## src/rtl/csr_host_initiator.sv

```systemverilog
// CSR bus initiator: turns host valid/ready commands into single CSR accesses and returns responses.
// Optional statistics counters are enabled with `define CSR_HOST_INITIATOR_STATS_EN.

package csr_pkg;
    localparam int S_ADDR_WIDTH = 16;
    typedef logic [31:0] csr_data_t;
    typedef logic [31:0] csr_addr_t;
endpackage

module csr_host_initiator #(
    parameter int TIMEOUT_CYCLES = 256,
    parameter int ADDR_W         = csr_pkg::S_ADDR_WIDTH
) (
    input  logic                    clk,
    input  logic                    rst_n,
    input  logic                    cmd_valid,
    output logic                    cmd_ready,
    input  logic                    cmd_write,
    input  csr_pkg::csr_addr_t      cmd_addr,
    input  csr_pkg::csr_data_t      cmd_wdata,
    output logic                    csr_req,
    output logic                    csr_we,
    output logic [ADDR_W-1:0]       csr_addr,
    output csr_pkg::csr_data_t      csr_wdata,
    input  logic                    csr_ack,
    input  csr_pkg::csr_data_t      csr_rdata,
    output logic                    rsp_valid,
    input  logic                    rsp_ready,
    output csr_pkg::csr_data_t      rsp_rdata,
    output logic                    rsp_err
`ifdef CSR_HOST_INITIATOR_STATS_EN
    ,
    output logic [31:0]             stat_txn_cnt,
    output logic [31:0]             stat_timeout_cnt,
    output logic [31:0]             stat_addr_err_cnt
`endif
);

    localparam int CNT_W = (TIMEOUT_CYCLES > 1) ? $clog2(TIMEOUT_CYCLES) : 1;
    localparam logic [CNT_W-1:0] CNT_LAST = CNT_W'(TIMEOUT_CYCLES - 1);

    localparam logic [1:0] IDLE  = 2'd0;
    localparam logic [1:0] ISSUE = 2'd1;
    localparam logic [1:0] WAIT  = 2'd2;
    localparam logic [1:0] RESP  = 2'd3;

    logic [1:0]       state;
    logic [CNT_W-1:0] cnt;
    logic             addr_legal;

    // Word aligned and no bits set above the bus address range.
    assign addr_legal = (cmd_addr[1:0] == 2'b00) && ((cmd_addr >> (ADDR_W + 2)) == '0);

`ifdef CSR_HOST_INITIATOR_STATS_EN
    logic rsp_is_timeout;
    logic rsp_is_addr_err;
`endif

    // NOTE: sequential state uses non-blocking assignments so every register samples pre-edge values.
    always_ff @(posedge clk or negedge rst_n) begin
        if (!rst_n) begin
            state     <= IDLE;
            cnt       <= '0;
            cmd_ready <= 1'b0;
            csr_req   <= 1'b0;
            csr_we    <= 1'b0;
            csr_addr  <= '0;
            csr_wdata <= '0;
            rsp_valid <= 1'b0;
            rsp_rdata <= '0;
            rsp_err   <= 1'b0;
`ifdef CSR_HOST_INITIATOR_STATS_EN
            rsp_is_timeout    <= 1'b0;
            rsp_is_addr_err   <= 1'b0;
            stat_txn_cnt      <= '0;
            stat_timeout_cnt  <= '0;
            stat_addr_err_cnt <= '0;
`endif
        end else begin
            case (state)
                IDLE: begin
                    if (cmd_valid && cmd_ready) begin
                        cmd_ready <= 1'b0;
                        cnt       <= '0;
                        if (addr_legal) begin
                            state     <= ISSUE;
                            csr_req   <= 1'b1;
                            csr_we    <= cmd_write;
                            csr_addr  <= cmd_addr[ADDR_W+1:2];
                            csr_wdata <= cmd_wdata;
                        end else begin
                            state     <= RESP;
                            rsp_valid <= 1'b1;
                            rsp_err   <= 1'b1;
                            rsp_rdata <= '0;
`ifdef CSR_HOST_INITIATOR_STATS_EN
                            rsp_is_timeout  <= 1'b0;
                            rsp_is_addr_err <= 1'b1;
`endif
                        end
                    end else begin
                        cmd_ready <= 1'b1;
                    end
                end
                // The issue cycle counts toward the timeout, so csr_req spans exactly TIMEOUT_CYCLES.
                ISSUE: begin
                    state <= WAIT;
                    cnt   <= cnt + 1'b1;
                end
                WAIT: begin
                    if (csr_ack) begin
                        state     <= RESP;
                        csr_req   <= 1'b0;
                        rsp_valid <= 1'b1;
                        rsp_err   <= 1'b0;
                        rsp_rdata <= csr_we ? '0 : csr_rdata;
`ifdef CSR_HOST_INITIATOR_STATS_EN
                        rsp_is_timeout  <= 1'b0;
                        rsp_is_addr_err <= 1'b0;
`endif
                    end else if (cnt == CNT_LAST) begin
                        state     <= RESP;
                        csr_req   <= 1'b0;
                        rsp_valid <= 1'b1;
                        rsp_err   <= 1'b1;
                        rsp_rdata <= '0;
`ifdef CSR_HOST_INITIATOR_STATS_EN
                        rsp_is_timeout  <= 1'b1;
                        rsp_is_addr_err <= 1'b0;
`endif
                    end else begin
                        cnt <= cnt + 1'b1;
                    end
                end
                RESP: begin
                    if (rsp_ready) begin
                        state     <= IDLE;
                        rsp_valid <= 1'b0;
                        rsp_err   <= 1'b0;
                        rsp_rdata <= '0;
                        cmd_ready <= 1'b1;
`ifdef CSR_HOST_INITIATOR_STATS_EN
                        if (stat_txn_cnt != '1) stat_txn_cnt <= stat_txn_cnt + 1'b1;
                        if (rsp_is_timeout && stat_timeout_cnt != '1)
                            stat_timeout_cnt <= stat_timeout_cnt + 1'b1;
                        if (rsp_is_addr_err && stat_addr_err_cnt != '1)
                            stat_addr_err_cnt <= stat_addr_err_cnt + 1'b1;
`endif
                    end
                end
                default: state <= IDLE;
            endcase
        end
    end

endmodule

```

## config.mk

```make
export PLATFORM = asap7
export DESIGN_NAME = csr_host_initiator
export DESIGN_NICKNAME = d
export VERILOG_FILES = /design/src/rtl/csr_host_initiator.sv
export SDC_FILE = /design/constraint.sdc
export NUM_CORES = 1
export LEC_CHECK = 0
export BUFFER_PORTS_ARGS = -buffer_cell BUFx2_ASAP7_75t_R
export CAP_MARGIN = 5
export CORE_MARGIN = 2
export CORE_UTILIZATION = 30
export CORNER = BC
export CTS_CLUSTER_SIZE = 24
export DETAILED_ROUTE_END_ITERATION = 10
export SLEW_MARGIN = 10
export SYNTH_ARGS = -nofsm -noshare
export SYNTH_HDL_FRONTEND = slang
export SYNTH_SLANG_ARGS = --single-unit
```

## constraint.sdc

```tcl
# times in ps, capacitances in fF
create_clock -name clk -period 190 [get_ports clk]
set_clock_uncertainty 10 [all_clocks]
set_input_delay 0 -clock clk [delete_from_list [all_inputs] [get_ports clk]]
set_output_delay 0 -clock clk [all_outputs]
set_load 1 [all_outputs]
```

## asap7_excerpts/config.mk

```make
# Some lines of asap7/config.mk
# A value set with ?= is a default, which the design's own settings replace.
export DONT_USE_CELLS          = *x1p*_ASAP7* *xp*_ASAP7*
export DONT_USE_CELLS          += SDF* ICG*
export IO_PLACER_H             ?= M4
export IO_PLACER_V             ?= M5
export PLACE_DENSITY ?= 0.60
export MIN_ROUTING_LAYER       ?= M2
export MIN_CLK_ROUTING_LAYER   ?= M4
export MAX_ROUTING_LAYER       ?= M7
```

## asap7_excerpts/tech.lef

```lef
# Some lines of asap7/lef/asap7_tech_1x_201209.lef
LAYER M1
  TYPE ROUTING ;
  DIRECTION VERTICAL ;
  PITCH 0.036 ;
  WIDTH 0.018 ;
END M1
LAYER M2
  TYPE ROUTING ;
  DIRECTION HORIZONTAL ;
  WIDTH 0.018 ;
  PITCH 0.045 0.036 ;
END M2
LAYER M3
  TYPE ROUTING ;
  DIRECTION VERTICAL ;
  PITCH 0.036 ;
  WIDTH 0.018 ;
END M3
LAYER M4
  TYPE ROUTING ;
  DIRECTION HORIZONTAL ;
  PITCH 0.048 ;
  WIDTH 0.024 ;
END M4
LAYER M5
  TYPE ROUTING ;
  DIRECTION VERTICAL ;
  PITCH 0.048 ;
  WIDTH 0.024 ;
END M5
LAYER M6
  TYPE ROUTING ;
  DIRECTION HORIZONTAL ;
  PITCH 0.064 ;
  WIDTH 0.032 ;
END M6
LAYER M7
  TYPE ROUTING ;
  DIRECTION VERTICAL ;
  PITCH 0.064 ;
  WIDTH 0.032 ;
  TYPE ROUTING ;
  DIRECTION VERTICAL ;
END M7
# Some lines of asap7/lef/asap7sc7p5t_28_R_1x_220121a.lef
SITE asap7sc7p5t
  CLASS CORE ;
  SIZE 0.054 BY 0.270 ;
END asap7sc7p5t
```

## asap7_excerpts/setRC.tcl

```tcl
# Some lines of asap7/setRC.tcl
# kohm/um and fF/um, for estimates until the routed wires are extracted.
set_layer_rc -layer M2 -resistance 4.62311E-02 -capacitance 1.84542E-01
set_layer_rc -layer M3 -resistance 3.63251E-02 -capacitance 1.53955E-01
set_layer_rc -layer M4 -resistance 2.03083E-02 -capacitance 1.89434E-01
set_layer_rc -layer M5 -resistance 1.93005E-02 -capacitance 1.71593E-01
set_layer_rc -layer M6 -resistance 1.18619E-02 -capacitance 1.76146E-01
set_layer_rc -layer M7 -resistance 1.25311E-02 -capacitance 1.47030E-01
set_wire_rc -signal -resistance 3.23151E-02 -capacitance 1.73323E-01
set_wire_rc -clock -resistance 5.13971E-02 -capacitance 1.44549E-01
```

## asap7_excerpts/cells.lib

```liberty
/* An excerpt, not the whole library; the values are those that the flow read. Cells: for some kinds
   of gate, the type with the most instances after synthesis of the first run. It also covers part
   of the worst setup path after layout of the first run. Some of that path's arcs have their delay
   table, with only the index points near the path's slews and loads. Of an arc's conditions, only
   those that set its delay on the path are kept. The other tables are samples, cut to their first
   index points. Units and nominal conditions, the same in each file, are given once. Other cells,
   attributes and tables are omitted. */
/* asap7/lib/NLDM/asap7sc7p5t_AO_RVT_FF_nldm_211120.lib.gz */
library (asap7sc7p5t_AO_RVT_FF_nldm_211120) {
  delay_model : table_lookup;
  capacitive_load_unit (1,ff);
  leakage_power_unit : "1pW";
  time_unit : "1ps";
  voltage_unit : "1V";
  input_threshold_pct_fall : 50;
  input_threshold_pct_rise : 50;
  nom_temperature : 0;
  nom_voltage : 0.77;
  output_threshold_pct_fall : 50;
  output_threshold_pct_rise : 50;
  slew_lower_threshold_pct_fall : 10;
  slew_lower_threshold_pct_rise : 10;
  slew_upper_threshold_pct_fall : 90;
  slew_upper_threshold_pct_rise : 90;
  operating_conditions (PVT_0P77V_0C) {
    process : 1;
    temperature : 0;
    voltage : 0.77;
  }
  lu_table_template (delay_template_7x7_x1) {
    variable_1 : input_net_transition;
    variable_2 : total_output_net_capacitance;
  }
  power_lut_template (power_template_7x7_x1) {
    variable_1 : input_transition_time;
    variable_2 : total_output_net_capacitance;
  }
  cell (AO21x1_ASAP7_75t_R) {
    area : 0.08748;
    leakage_power () {
      value : 82.0151;
    }
    pin (Y) {
      direction : output;
      function : "(A1 * A2) + (B)";
      internal_power () {
        related_pin : "B";
        when : "(!A1 * !A2)";
        rise_power (power_template_7x7_x1) {
          index_1 ("5, 10, 20");
          index_2 ("0.72, 1.44");
          values ( \
            "0.124563, 0.130423", \
            "0.118582, 0.123404", \
            "0.11508, 0.119451" \
          );
        }
      }
    }
    pin (A1) {
      direction : input;
      capacitance : 0.620008;
      rise_capacitance : 0.620008;
      fall_capacitance : 0.611597;
    }
    pin (A2) {
      direction : input;
      capacitance : 0.634173;
      rise_capacitance : 0.634173;
      fall_capacitance : 0.634001;
    }
    pin (B) {
      direction : input;
      capacitance : 0.634463;
      rise_capacitance : 0.626818;
      fall_capacitance : 0.634463;
    }
  }
  cell (AO22x2_ASAP7_75t_R) {
    area : 0.1458;
    pin (Y) {
      direction : output;
      function : "(A1 * A2) + (B1 * B2)";
      timing () {
        related_pin : "B1";
        timing_sense : positive_unate;
        timing_type : combinational;
        when : "(!A1 * A2 * B2)";
        cell_fall (delay_template_7x7_x1) {
          index_1 ("5, 10, 20, 40");
          index_2 ("1.44, 2.88");
          values ( \
            "18.8397, 21.364", \
            "20.2553, 22.7792", \
            "23.4499, 25.9572", \
            "28.9483, 31.5174" \
          );
        }
      }
    }
    pin (A1) {
      direction : input;
      capacitance : 0.572704;
      rise_capacitance : 0.572704;
      fall_capacitance : 0.572347;
    }
    pin (A2) {
      direction : input;
      capacitance : 0.622443;
      rise_capacitance : 0.615006;
      fall_capacitance : 0.622443;
    }
    pin (B1) {
      direction : input;
      capacitance : 0.609381;
      rise_capacitance : 0.609381;
      fall_capacitance : 0.601837;
    }
    pin (B2) {
      direction : input;
      capacitance : 0.648766;
      rise_capacitance : 0.648766;
      fall_capacitance : 0.64873;
    }
  }
}
/* asap7/lib/NLDM/asap7sc7p5t_INVBUF_RVT_FF_nldm_220122.lib.gz */
library (asap7sc7p5t_INVBUF_RVT_FF_nldm_211120) {
  cell (BUFx2_ASAP7_75t_R) {
    area : 0.0729;
    leakage_power () {
      value : 86.9786;
    }
    pin (Y) {
      direction : output;
      function : "A";
    }
    pin (A) {
      direction : input;
      capacitance : 0.577042;
      rise_capacitance : 0.577042;
      fall_capacitance : 0.576706;
    }
  }
  cell (INVx1_ASAP7_75t_R) {
    area : 0.04374;
    leakage_power () {
      value : 32.6162;
    }
    pin (Y) {
      direction : output;
      function : "!A";
    }
    pin (A) {
      direction : input;
      capacitance : 0.683716;
      rise_capacitance : 0.683678;
      fall_capacitance : 0.683716;
    }
  }
}
/* asap7/lib/NLDM/asap7sc7p5t_OA_RVT_FF_nldm_211120.lib.gz */
library (asap7sc7p5t_OA_RVT_FF_nldm_211120) {
  lu_table_template (delay_template_7x7_x1) {
    variable_1 : input_net_transition;
    variable_2 : total_output_net_capacitance;
  }
  cell (OA211x2_ASAP7_75t_R) {
    area : 0.11664;
    pin (Y) {
      direction : output;
      function : "(A1 * B * C) + (A2 * B * C)";
      timing () {
        related_pin : "A1";
        timing_sense : positive_unate;
        timing_type : combinational;
        cell_fall (delay_template_7x7_x1) {
          index_1 ("5, 10, 20");
          index_2 ("1.44, 2.88, 5.76");
          values ( \
            "22.3442, 25.1284, 29.6738", \
            "23.382, 26.1797, 30.7215", \
            "25.5373, 28.3181, 32.8476" \
          );
        }
      }
    }
    pin (A1) {
      direction : input;
      capacitance : 0.541166;
      rise_capacitance : 0.536639;
      fall_capacitance : 0.541166;
    }
    pin (A2) {
      direction : input;
      capacitance : 0.570419;
      rise_capacitance : 0.570067;
      fall_capacitance : 0.570419;
    }
    pin (B) {
      direction : input;
      capacitance : 0.437017;
      rise_capacitance : 0.437017;
      fall_capacitance : 0.430291;
    }
    pin (C) {
      direction : input;
      capacitance : 0.447261;
      rise_capacitance : 0.447261;
      fall_capacitance : 0.439142;
    }
  }
}
/* asap7/lib/NLDM/asap7sc7p5t_SIMPLE_RVT_FF_nldm_211120.lib.gz */
library (asap7sc7p5t_SIMPLE_RVT_FF_nldm_250407) {
  lu_table_template (delay_template_7x7) {
    variable_1 : input_net_transition;
    variable_2 : total_output_net_capacitance;
  }
  cell (NOR2x1_ASAP7_75t_R) {
    area : 0.08748;
    cell_leakage_power : 45.8729;
    leakage_power () {
      value : 45.8729;
    }
    pin (Y) {
      direction : output;
      function : "(!A * !B)";
    }
    pin (A) {
      direction : input;
      capacitance : 1.08944;
      rise_capacitance : 1.05275;
      fall_capacitance : 1.08944;
    }
    pin (B) {
      direction : input;
      capacitance : 1.10419;
      rise_capacitance : 1.10419;
      fall_capacitance : 1.10223;
    }
  }
  cell (OR4x2_ASAP7_75t_R) {
    area : 0.11664;
    pin (Y) {
      direction : output;
      function : "(A) + (B) + (C) + (D)";
      timing () {
        related_pin : "D";
        timing_sense : positive_unate;
        timing_type : combinational;
        cell_fall (delay_template_7x7) {
          index_1 ("10, 20, 40");
          index_2 ("1.44, 2.88");
          values ( \
            "32.4115, 35.6892", \
            "33.878, 37.1541", \
            "36.5125, 39.7872" \
          );
        }
      }
    }
    pin (A) {
      direction : input;
      capacitance : 0.656953;
      rise_capacitance : 0.656953;
      fall_capacitance : 0.655805;
    }
    pin (B) {
      direction : input;
      capacitance : 0.61397;
      rise_capacitance : 0.602273;
      fall_capacitance : 0.61397;
    }
    pin (C) {
      direction : input;
      capacitance : 0.611683;
      rise_capacitance : 0.599487;
      fall_capacitance : 0.611683;
    }
    pin (D) {
      direction : input;
      capacitance : 0.629715;
      rise_capacitance : 0.616013;
      fall_capacitance : 0.629715;
    }
  }
}
/* asap7/lib/NLDM/asap7sc7p5t_SEQ_RVT_FF_nldm_220123.lib */
library (asap7sc7p5t_SEQ_RVT_FF_nldm_220123) {
  lu_table_template (delay_template_7x7) {
    variable_1 : input_net_transition;
    variable_2 : total_output_net_capacitance;
  }
  power_lut_template (passive_power_template_7x1) {
    variable_1 : input_transition_time;
  }
  cell (DFFASRHQNx1_ASAP7_75t_R) {
    area : 0.37908;
    leakage_power () {
      value : 190.671;
    }
    pin (QN) {
      direction : output;
      function : "IQN";
      timing () {
        related_pin : "CLK";
        timing_sense : non_unate;
        timing_type : rising_edge;
        cell_fall (delay_template_7x7) {
          index_1 ("20, 40");
          index_2 ("0.72, 1.44, 2.88, 5.76");
          values ( \
            "40.8568, 44.7739, 51.0991, 60.73", \
            "45.0069, 48.9207, 55.2367, 64.8754" \
          );
        }
      }
    }
    pin (CLK) {
      direction : input;
      capacitance : 0.503152;
      rise_capacitance : 0.503152;
      fall_capacitance : 0.502958;
      internal_power () {
        when : "(!D * !RESETN * !SETN * !QN)";
        rise_power (passive_power_template_7x1) {
          index_1 ("5, 10, 20");
          values ( \
            "0.3345, 0.32966, 0.324972" \
          );
        }
      }
    }
    pin (D) {
      direction : input;
      capacitance : 0.623429;
      rise_capacitance : 0.623429;
      fall_capacitance : 0.620511;
    }
    pin (RESETN) {
      direction : input;
      capacitance : 0.802909;
      rise_capacitance : 0.802909;
      fall_capacitance : 0.800303;
    }
    pin (SETN) {
      direction : input;
      capacitance : 1.16446;
      rise_capacitance : 1.16211;
      fall_capacitance : 1.16446;
    }
    ff (IQN,IQNN) {
      clear : "!SETN";
      clocked_on : "CLK";
      next_state : "!D";
      preset : "!RESETN";
    }
  }
}
```

* The excerpt's cells in the synthesized netlist of the first run
** Cells by type
- INVx1 :: count 96, total area 4.199 um^2
- DFFASRHQNx1 :: count 95, total area 36.013 um^2
- AO21x1 :: count 57, total area 4.986 um^2
- NOR2x1 :: count 53, total area 4.636 um^2
- AO22x2 :: count 28, total area 4.082 um^2
- BUFx2 :: count 8, total area 0.583 um^2
- OA211x2 :: count 4, total area 0.467 um^2
- OR4x2 :: count 1, total area 0.117 um^2
- types not in the excerpt (21) :: count 64, total area 7.028 um^2
- all cells :: count 406, total area 62.111 um^2

* Worst setup path after layout of the first run, arc by arc
Loads are pin plus wire capacitance. Wire resistance can move a delay away from a plain table lookup.
** Launch
- Kind :: flip-flop to flip-flop
- Clock arrival at the launching flip-flop :: 48.3 ps
** Arc by arc
- DFFASRHQNx1 :: pins CLK->QN, transitions rise->fall, input wire delay 0.0 ps, input transition 22.6 ps, load capacitance 1.58 fF, cell delay 45.9 ps, arrival at the output 94.2 ps
- OR4x2 :: pins D->Y, transitions fall->fall, input wire delay 0.1 ps, input transition 19.9 ps, load capacitance 2.23 fF, cell delay 35.6 ps, arrival at the output 129.8 ps
- OA211x2 :: pins A1->Y, transitions fall->fall, input wire delay 0.3 ps, input transition 14.3 ps, load capacitance 1.89 fF, cell delay 25.1 ps, arrival at the output 155.2 ps
- AO211x2 :: pins A2->Y, transitions fall->fall, input wire delay 0.3 ps, input transition 12.5 ps, load capacitance 1.45 fF, cell delay 18.7 ps, arrival at the output 174.1 ps
- AO21x2 :: pins B->Y, transitions fall->fall, input wire delay 0.1 ps, input transition 7.9 ps, load capacitance 3.08 fF, cell delay 21.4 ps, arrival at the output 195.6 ps
- BUFx6f :: pins A->Y, transitions fall->fall, input wire delay 0.5 ps, input transition 12.6 ps, load capacitance 14.58 fF, cell delay 18.6 ps, arrival at the output 214.6 ps
- AO22x2 :: pins B1->Y, transitions fall->fall, input wire delay 2.7 ps, input transition 19.2 ps, load capacitance 0.89 fF, cell delay 22.2 ps, arrival at the output 239.6 ps
** At the end point
- Data arrival time :: 239.7 ps
- Data required time :: 226.8 ps
- Setup slack :: -12.9 ps

==> metrics, run 1 <==
synth unique cells 29; Reg2Reg Setup Slack -13 ps; post-DR wirelength/cell around 1.8 um; grt ovf 0; hold depth 4; Setup TNS Final -401 ps; Yosys warnings 1; CP max stage cell DFFASRHQNx1; Worst VDD drop 7.77 mV; worst-case reg-to-reg path depth 6; H-tree levels 3; synthesized instance count 406; final setup violation count 58; failing checks negative hold slack, negative setup slack; count of maximum capacitance violations 0; number of port buffers ~190; critical path arrival between 200 and 250 ps; clock share of power 0.256; Pleak just under 0.07 uW; fin crit share 1.07; CTS tree done; syn_area_per_cell approximately 0.15 sq um; Routed Antenna Nets 0; hold_ws -24.8 ps; nets approximately 1200; count of final hold-check violations 40; Area Overhead vs Synth 88.5%; gpl congestion between 0.5 and 0.6; DR DRC count 0; FF-to-FF End rsp_rdata[5]; switching share of total power 0.336; outcome finished, violations left; Final Power 1940 uW; CTS Buf Count 9; P per Cell Area around 17000 mW/mm^2; Total GRT Usage 0.0633; post-layout worst setup margin -12.9 ps; Die Wd between 15 and 20 um; vias in the first global route about 5500; minimum clock period ~200 ps; Die Ht between 15 and 20 um; largest net degree at the start of global routing a little under 50; 1st-pass router iterations 4; Comb power frac 0.406; critical path type flop to flop; clock-pin slew on the worst setup and hold paths approximately 23 ps; max_slew headroom 0.662; Skew-Pair Late Insertion Delay slightly below 50 ps; WL M2 between 700 and 800 um; clk buf depth 2; number of vias in the routed layout roughly 6600; Critical path buffers and inverters 1; Hold Path End csr_addr[9]; fraction of layout cells with a size suffix above 1 0.621; power share of the sequential group 0.338; final wirelength around 2.2 mm; CTS sink cnt 95; Clock Tree Root BUFx4; dpl hpwl between 1 and 1.5 mm; DR WL M4 219 um; worst flop-to-flop path startpoint cnt[3]; f_max approximately 5000 MHz; Slew @ Worst Pin ~110 ps; first-pass GRT wire length between 2 and 3 mm; I/O pins 187; register area share after synthesis 0.580; Diodes inserted 0; sw power ~650 uW; Vias/cell about 5.5; Seq cells post-synth 95; Int Power approximately 1300 uW; slowest cell delay on critical path between 40 and 50 ps; hold_sp cmd_addr[11]; die area roughly 340 sq um; Std-Cell Rows 52; CORE AREA ~200 sq um; Critical Path Source Type flop; Hold Crit Class input pin to flop; crit-path max FO 18; worst path required time approximately 230 ps; wire length on M3 1.13 mm; Initial DRC Count approximately 150; delay-heaviest family, CP compound AO/OA/AOI/OAI gates; RSZ-0062 raised after global routing yes; CP cell instances OR4x2 > OA211x2 > AO211x2 > AO21x2 > BUFx6f > AO22x2; Syn Std Cell Area between 60 and 70 sq um; Critical Path Sink Type flop; Initial Util 0.309; Slew Viols, Final 0
worst max-delay path by stage:
stage | from | end | depth (start not counted)
6_report | cnt[3] | rsp_rdata[5] | 6
5_1_grt | cnt[3] | rsp_rdata[5] | 6
4_1_cts | cnt[3] | rsp_rdata[0] | 6
3_5_place_dp | cnt[3] | rsp_rdata[5] | 6
3_3_place_gp | cnt[3] | rsp_rdata[5] | 6
2_1_floorplan | cnt[0] | rsp_rdata[10] | 6
logic make-up after synthesis:
logic type,Yosys count,synth area share
buf+inv,116,0.0986
xor+xnor,4,0.0103
other cells,1,0.000704
simple gates,86,0.127
flops,95,0.580
compound gates,104,0.184
synth_stat cells (all sizes together):
master / number / area share
AND2: 6 / 0.0085
AND3: 5 / 0.0070
AND4: 3 / 0.0049
AND5: 3 / 0.0056
AO21: 58 / 0.082
AO211: 1 / 0.0038
AO22: 32 / 0.074
AOI21: 6 / 0.011
BUF: 19 / 0.030
DFFASRHQN: 95 / 0.58
INV: 97 / 0.069
NAND2: 2 / 0.0028
NAND3: 1 / 0.0026
NOR2: 53 / 0.075
OA21: 2 / 0.0033
OA211: 4 / 0.0075
OAI21: 1 / 0.0019
OR3: 7 / 0.011
OR4: 6 / 0.010
TIEHI: 1 / 0.00070
XNOR2: 4 / 0.010
cell usage in the layout, fill, tap and decap left out:
| cell type | synthesis | layout |
|---|---|---|
| BUFx12 | 0 | 2 |
| INVx2 | 1 | 1 |
| BUFx3 | 6 | 31 |
| BUFx12f | 0 | 6 |
| AOI21x1 | 6 | 6 |
| AND3x1 | 5 | 5 |
| NOR2x1 | 53 | 44 |
| AO21x1 | 57 | 55 |
| OR3x4 | 1 | 1 |
| AND2x2 | 6 | 6 |
| OAI21x1 | 1 | 1 |
| INVx4 | 0 | 2 |
| DFFASRHQNx1 | 95 | 95 |
| OA211x2 | 4 | 4 |
| OR3x2 | 0 | 1 |
| AND4x1 | 3 | 3 |
| CKINVDCx8 | 0 | 1 |
| NAND2x2 | 0 | 1 |
| OR4x2 | 1 | 1 |
| AO211x2 | 1 | 1 |
| CKINVDCx5p33 | 0 | 1 |
| AO21x2 | 1 | 3 |
| NAND2x1 | 2 | 1 |
| INVx1 | 96 | 96 |
| AND5x2 | 0 | 2 |
| BUFx6f | 4 | 11 |
| TIEHIx1 | 1 | 95 |
| OA21x2 | 2 | 2 |
| NOR2x2 | 0 | 9 |
| AO22x2 | 28 | 28 |
| XNOR2x2 | 4 | 4 |
| OR4x1 | 5 | 5 |
| AO22x1 | 4 | 4 |
| BUFx4 | 0 | 9 |
| BUFx2 | 8 | 554 |
| INVx5 | 0 | 1 |
| OR3x1 | 6 | 5 |
| AND5x1 | 3 | 1 |
| NAND3x2 | 0 | 1 |
layer usage:
layer / global-route usage / vias to the layer above / part of all wire
M7: 0 / - / 0
M6: 0 / 0 / 0
M5: 0.0302 / 0 / 0.068
M4: 0.0319 / 136 / 0.099
M3: 0.129 / 453 / 0.51
M2: 0.119 / 3481 / 0.32
M1: - / 2565 / -
power groups by stage:
stage | Clock (uW) | Combinational, uW | Sequential [uW]
final | 498 | 790 | 657
after global routing | 526 | 823 | 660
after CTS | 504 | 667 | 659
after detailed placement | 0 | 557 | 678
after global placement | 0 | 552 | 677
after floorplan | 0 | 366 | 674
timing repair:
action | 4_1_cts | 5_1_grt
endpoints found under the hold margin | 189 | 93
gates resized for setup | 11 | 23
pin swaps | 12 | 5
setup buffers | 4 | 6
cloned | 0 | 4
hold buffers | 166 | 202
setup endpoints to repair | 80 | 92
stage by stage:
step / hold slack, ps / utilization / worst slack (ps) / area [sq um] / std cells
after floorplan: -26.9 / - / -13.9 / 66.4 / 500
after CTS: -49.3 / 0.498 / -11.8 / 100 / 991
final: -24.8 / 0.583 / -12.9 / 117 / 1203
after global routing: -27.2 / 0.583 / -18.8 / 117 / 1203
after global placement: -4.94 / 0.421 / -7.55 / 84.6 / 805
after detailed placement: -4.90 / 0.421 / -8.64 / 84.6 / 805
flip-flops by register name (all words and copies together) (netlist names):
signal / count
csr_req: 1
csr_we: 1
cnt: 8
rsp_rdata: 32
rsp_valid: 1
csr_wdata: 32
rsp_err: 1
state: 2
cmd_ready: 1
csr_addr: 16
worst min-delay path: stages:
cell	delay, ps
BUFx2	11
BUFx2	12
BUFx2	12
AO21x1	14
layout make-up:
cell class,instances,area (sq um)
inverter,97,4.26
tie,95,4.16
tap,104,3.03
clock inverter,5,0.919
multi-input combinational,194,21.0
timing repair buffer,602,46.3
sequential,95,36.0
clock buffer,11,1.39
fill,925,83.8
(Power assumes the default switching activity.)
==> run 2: changes to the inputs <==
GPL_TIMING_DRIVEN = 0   (was not set)
TNS_END_PERCENT = 30   (was not set)
==> metrics, run 2 (synthesized netlist as in run 1, its figures left out) <==
outcome finished, violations left (unchanged); worst flop-to-flop path startpoint cnt[5] (was cnt[3]); post-DR wirelength/cell 1.86 um (was 1.83 um); Vias/cell 5.56 (was 5.52); Total GRT Usage 0.0677 (was 0.0633); CTS sink cnt 95 (unchanged); fraction of layout cells with a size suffix above 1 0.606 (was 0.621); grt ovf 0 (unchanged); final setup violation count 85 (was 58); WL M2 743 um (was 707 um); I/O pins 187 (unchanged); Worst VDD drop 6.16 mV (was 7.77 mV); max_slew headroom 0.729 (was 0.662); vias in the first global route 5639 (was 5489); 1st-pass router iterations 3 (was 4); Skew-Pair Late Insertion Delay 50 ps (was 49 ps); hold_sp csr_rdata[1] (was cmd_addr[11]); Critical Path Source Type flop (unchanged); largest registers csr_wdata x32, rsp_rdata x32, csr_addr x16 (unchanged); Routed Antenna Nets 0 (unchanged); Slew Viols, Final 0 (unchanged); count of maximum capacitance violations 0 (unchanged); failing checks negative hold slack, negative setup slack (unchanged); Initial Util 0.309 (unchanged); number of vias in the routed layout 6598 (was 6635); Setup TNS Final -790 ps (was -401 ps); number of port buffers 186 (unchanged); Std-Cell Rows 52 (unchanged); multi-input logic area 20.4 sq um (was 21.0 sq um); post-layout worst setup margin -23.9 ps (was -12.9 ps); pre-CTS WS -30.5 ps (was -8.64 ps); most common cell after layout, fill and taps aside BUFx2 (unchanged); Die Ht 18.4 um (unchanged); crit-path max FO 5 (was 18); Diodes inserted 0 (unchanged); Clock Tree Root BUFx4 (unchanged); RSZ-0062 raised after global routing yes (unchanged); clock-pin slew on the worst setup and hold paths 22 ps (was 23 ps); f_max 4680 MHz (was 4930 MHz); wire length on M3 1.11 mm (was 1.13 mm); Reg2Reg Setup Slack -24 ps (was -13 ps); critical path type flop to flop (unchanged); CORE AREA 201 sq um (unchanged); Pleak 0.0650 uW (was 0.0688 uW); CTS Buf Count 9 (unchanged); DR DRC count 0 (unchanged); H-tree levels 3 (unchanged); Critical Path Sink Type flop (unchanged); gpl congestion 0.540 (was 0.567); Final Power 1880 uW (was 1940 uW); worst-case reg-to-reg path depth 6 (unchanged); hold_ws -23.3 ps (was -24.8 ps); hold depth 4 (unchanged); critical path arrival 249 ps (was 240 ps); Area Overhead vs Synth 84.0% (was 88.5%); FILL cells 888 (was 925); Die Wd 18.4 um (unchanged); first-pass GRT wire length 2.96 mm (was 2.81 mm); largest net degree at the start of global routing 38 (was 49); dpl hpwl 1.40 mm (was 1.34 mm); Hold Crit Class input pin to flop (unchanged); DR WL M4 216 um (was 219 um); Sequential Area 36.0 sq um (unchanged); clk buf depth 2 (unchanged); final wirelength 2.20 mm (about the same); Hold Path End rsp_rdata[1] (was csr_addr[9]); P per Cell Area 16500 mW/mm^2 (was 16600 mW/mm^2); nets 1181 (was 1196); Initial DRC Count 79 (was 147); die area 338 sq um (unchanged); CTS tree done (unchanged); Slew @ Worst Pin 86.8 ps (was 108 ps); minimum clock period 214 ps (was 203 ps); FF-to-FF End rsp_rdata[25] (was rsp_rdata[5]); worst path required time 225 ps (was 227 ps); commonest cells after routing, fill and taps aside 557 x BUFx2, 95 x INVx1, 95 x DFFASRHQNx1, 95 x TIEHIx1, 57 x AO21x1 (was 554 x BUFx2, 96 x INVx1, 95 x DFFASRHQNx1, 95 x TIEHIx1, 55 x AO21x1); count of final hold-check violations 21 (was 40); fin crit share 1.13 (was 1.07)
## run 2: changes by cell type in the layout (fill, tap and decap cells not counted), sizes merged
cell and change:
BUF -17, AO21 +1, CKINVDC -1, INV +1
## run 2: worst max-delay path, stage by stage, from the launching register on
cell,delay (ps)
DFFASRHQNx1,52
OR4x1,31
OA211x2,25
AO211x2,21
AO21x2,30
BUFx6f,19
AO22x2,19
## run 2: final cells by class
cell class	instances	area share
plain buffers	19	0.0194
clock buffers	10	0.00957
clock inverters	5	0.00612
inverters	97	0.0374
multi-input cells	195	0.179
flip-flops and latches	95	0.315
well taps	104	0.0265
tie cells	95	0.0364
repair buffers	567	0.371
## run 2: how the worst max path moves through the flow
stage,from,slack (ps),end
floorplan,cnt[2],-15,rsp_rdata[10]
global placement,cnt[2],-29,rsp_rdata[11]
detailed placement,cmd_ready,-30,csr_addr[6]
CTS,cnt[5],-23,rsp_rdata[1]
global route,cnt[0],-29,rsp_rdata[29]
finish,cnt[5],-24,rsp_rdata[25]
## run 2: power breakdown
group	leakage, uW	switching, uW	internal [uW]
registers	0.0111	28.5	624
logic	0.0526	344	452
clock network	0.00122	274	159
total	0.0650	647	1230
## run 2: per-layer routing
| layer | up-vias | GRT usage | part of all wire |
|---|---|---|---|
| M4 | 130 | 0.0278 | 0.098 |
| M3 | 463 | 0.133 | 0.50 |
| M1 | 2536 | - | - |
| M7 | - | 0 | 0 |
| M6 | 0 | 0 | 0 |
| M5 | 0 | 0.0321 | 0.060 |
| M2 | 3469 | 0.140 | 0.34 |
## run 2: what timing repair did
action                                  CTS  global route
endpoints found under the hold margin   190            95
endpoints found under the setup margin   92            91
hold buffers                            166           199
gates resized for setup                  24             0
pin swaps                                21             4
gates cloned                              4             0
setup buffers                            11             0
## run 2: per-stage QoR
step | util | instance area, sq um | instances | hold slack (ps)
4_1_cts | 0.497 | 99.8 | 988 | -47.5
3_5_place_dp | 0.415 | 83.5 | 792 | 5.02
2_1_floorplan | - | 66.2 | 500 | -26.9
3_3_place_gp | 0.412 | 82.8 | 790 | 4.86
6_report | 0.569 | 114 | 1187 | -23.3
5_1_grt | 0.569 | 114 | 1187 | -26.4
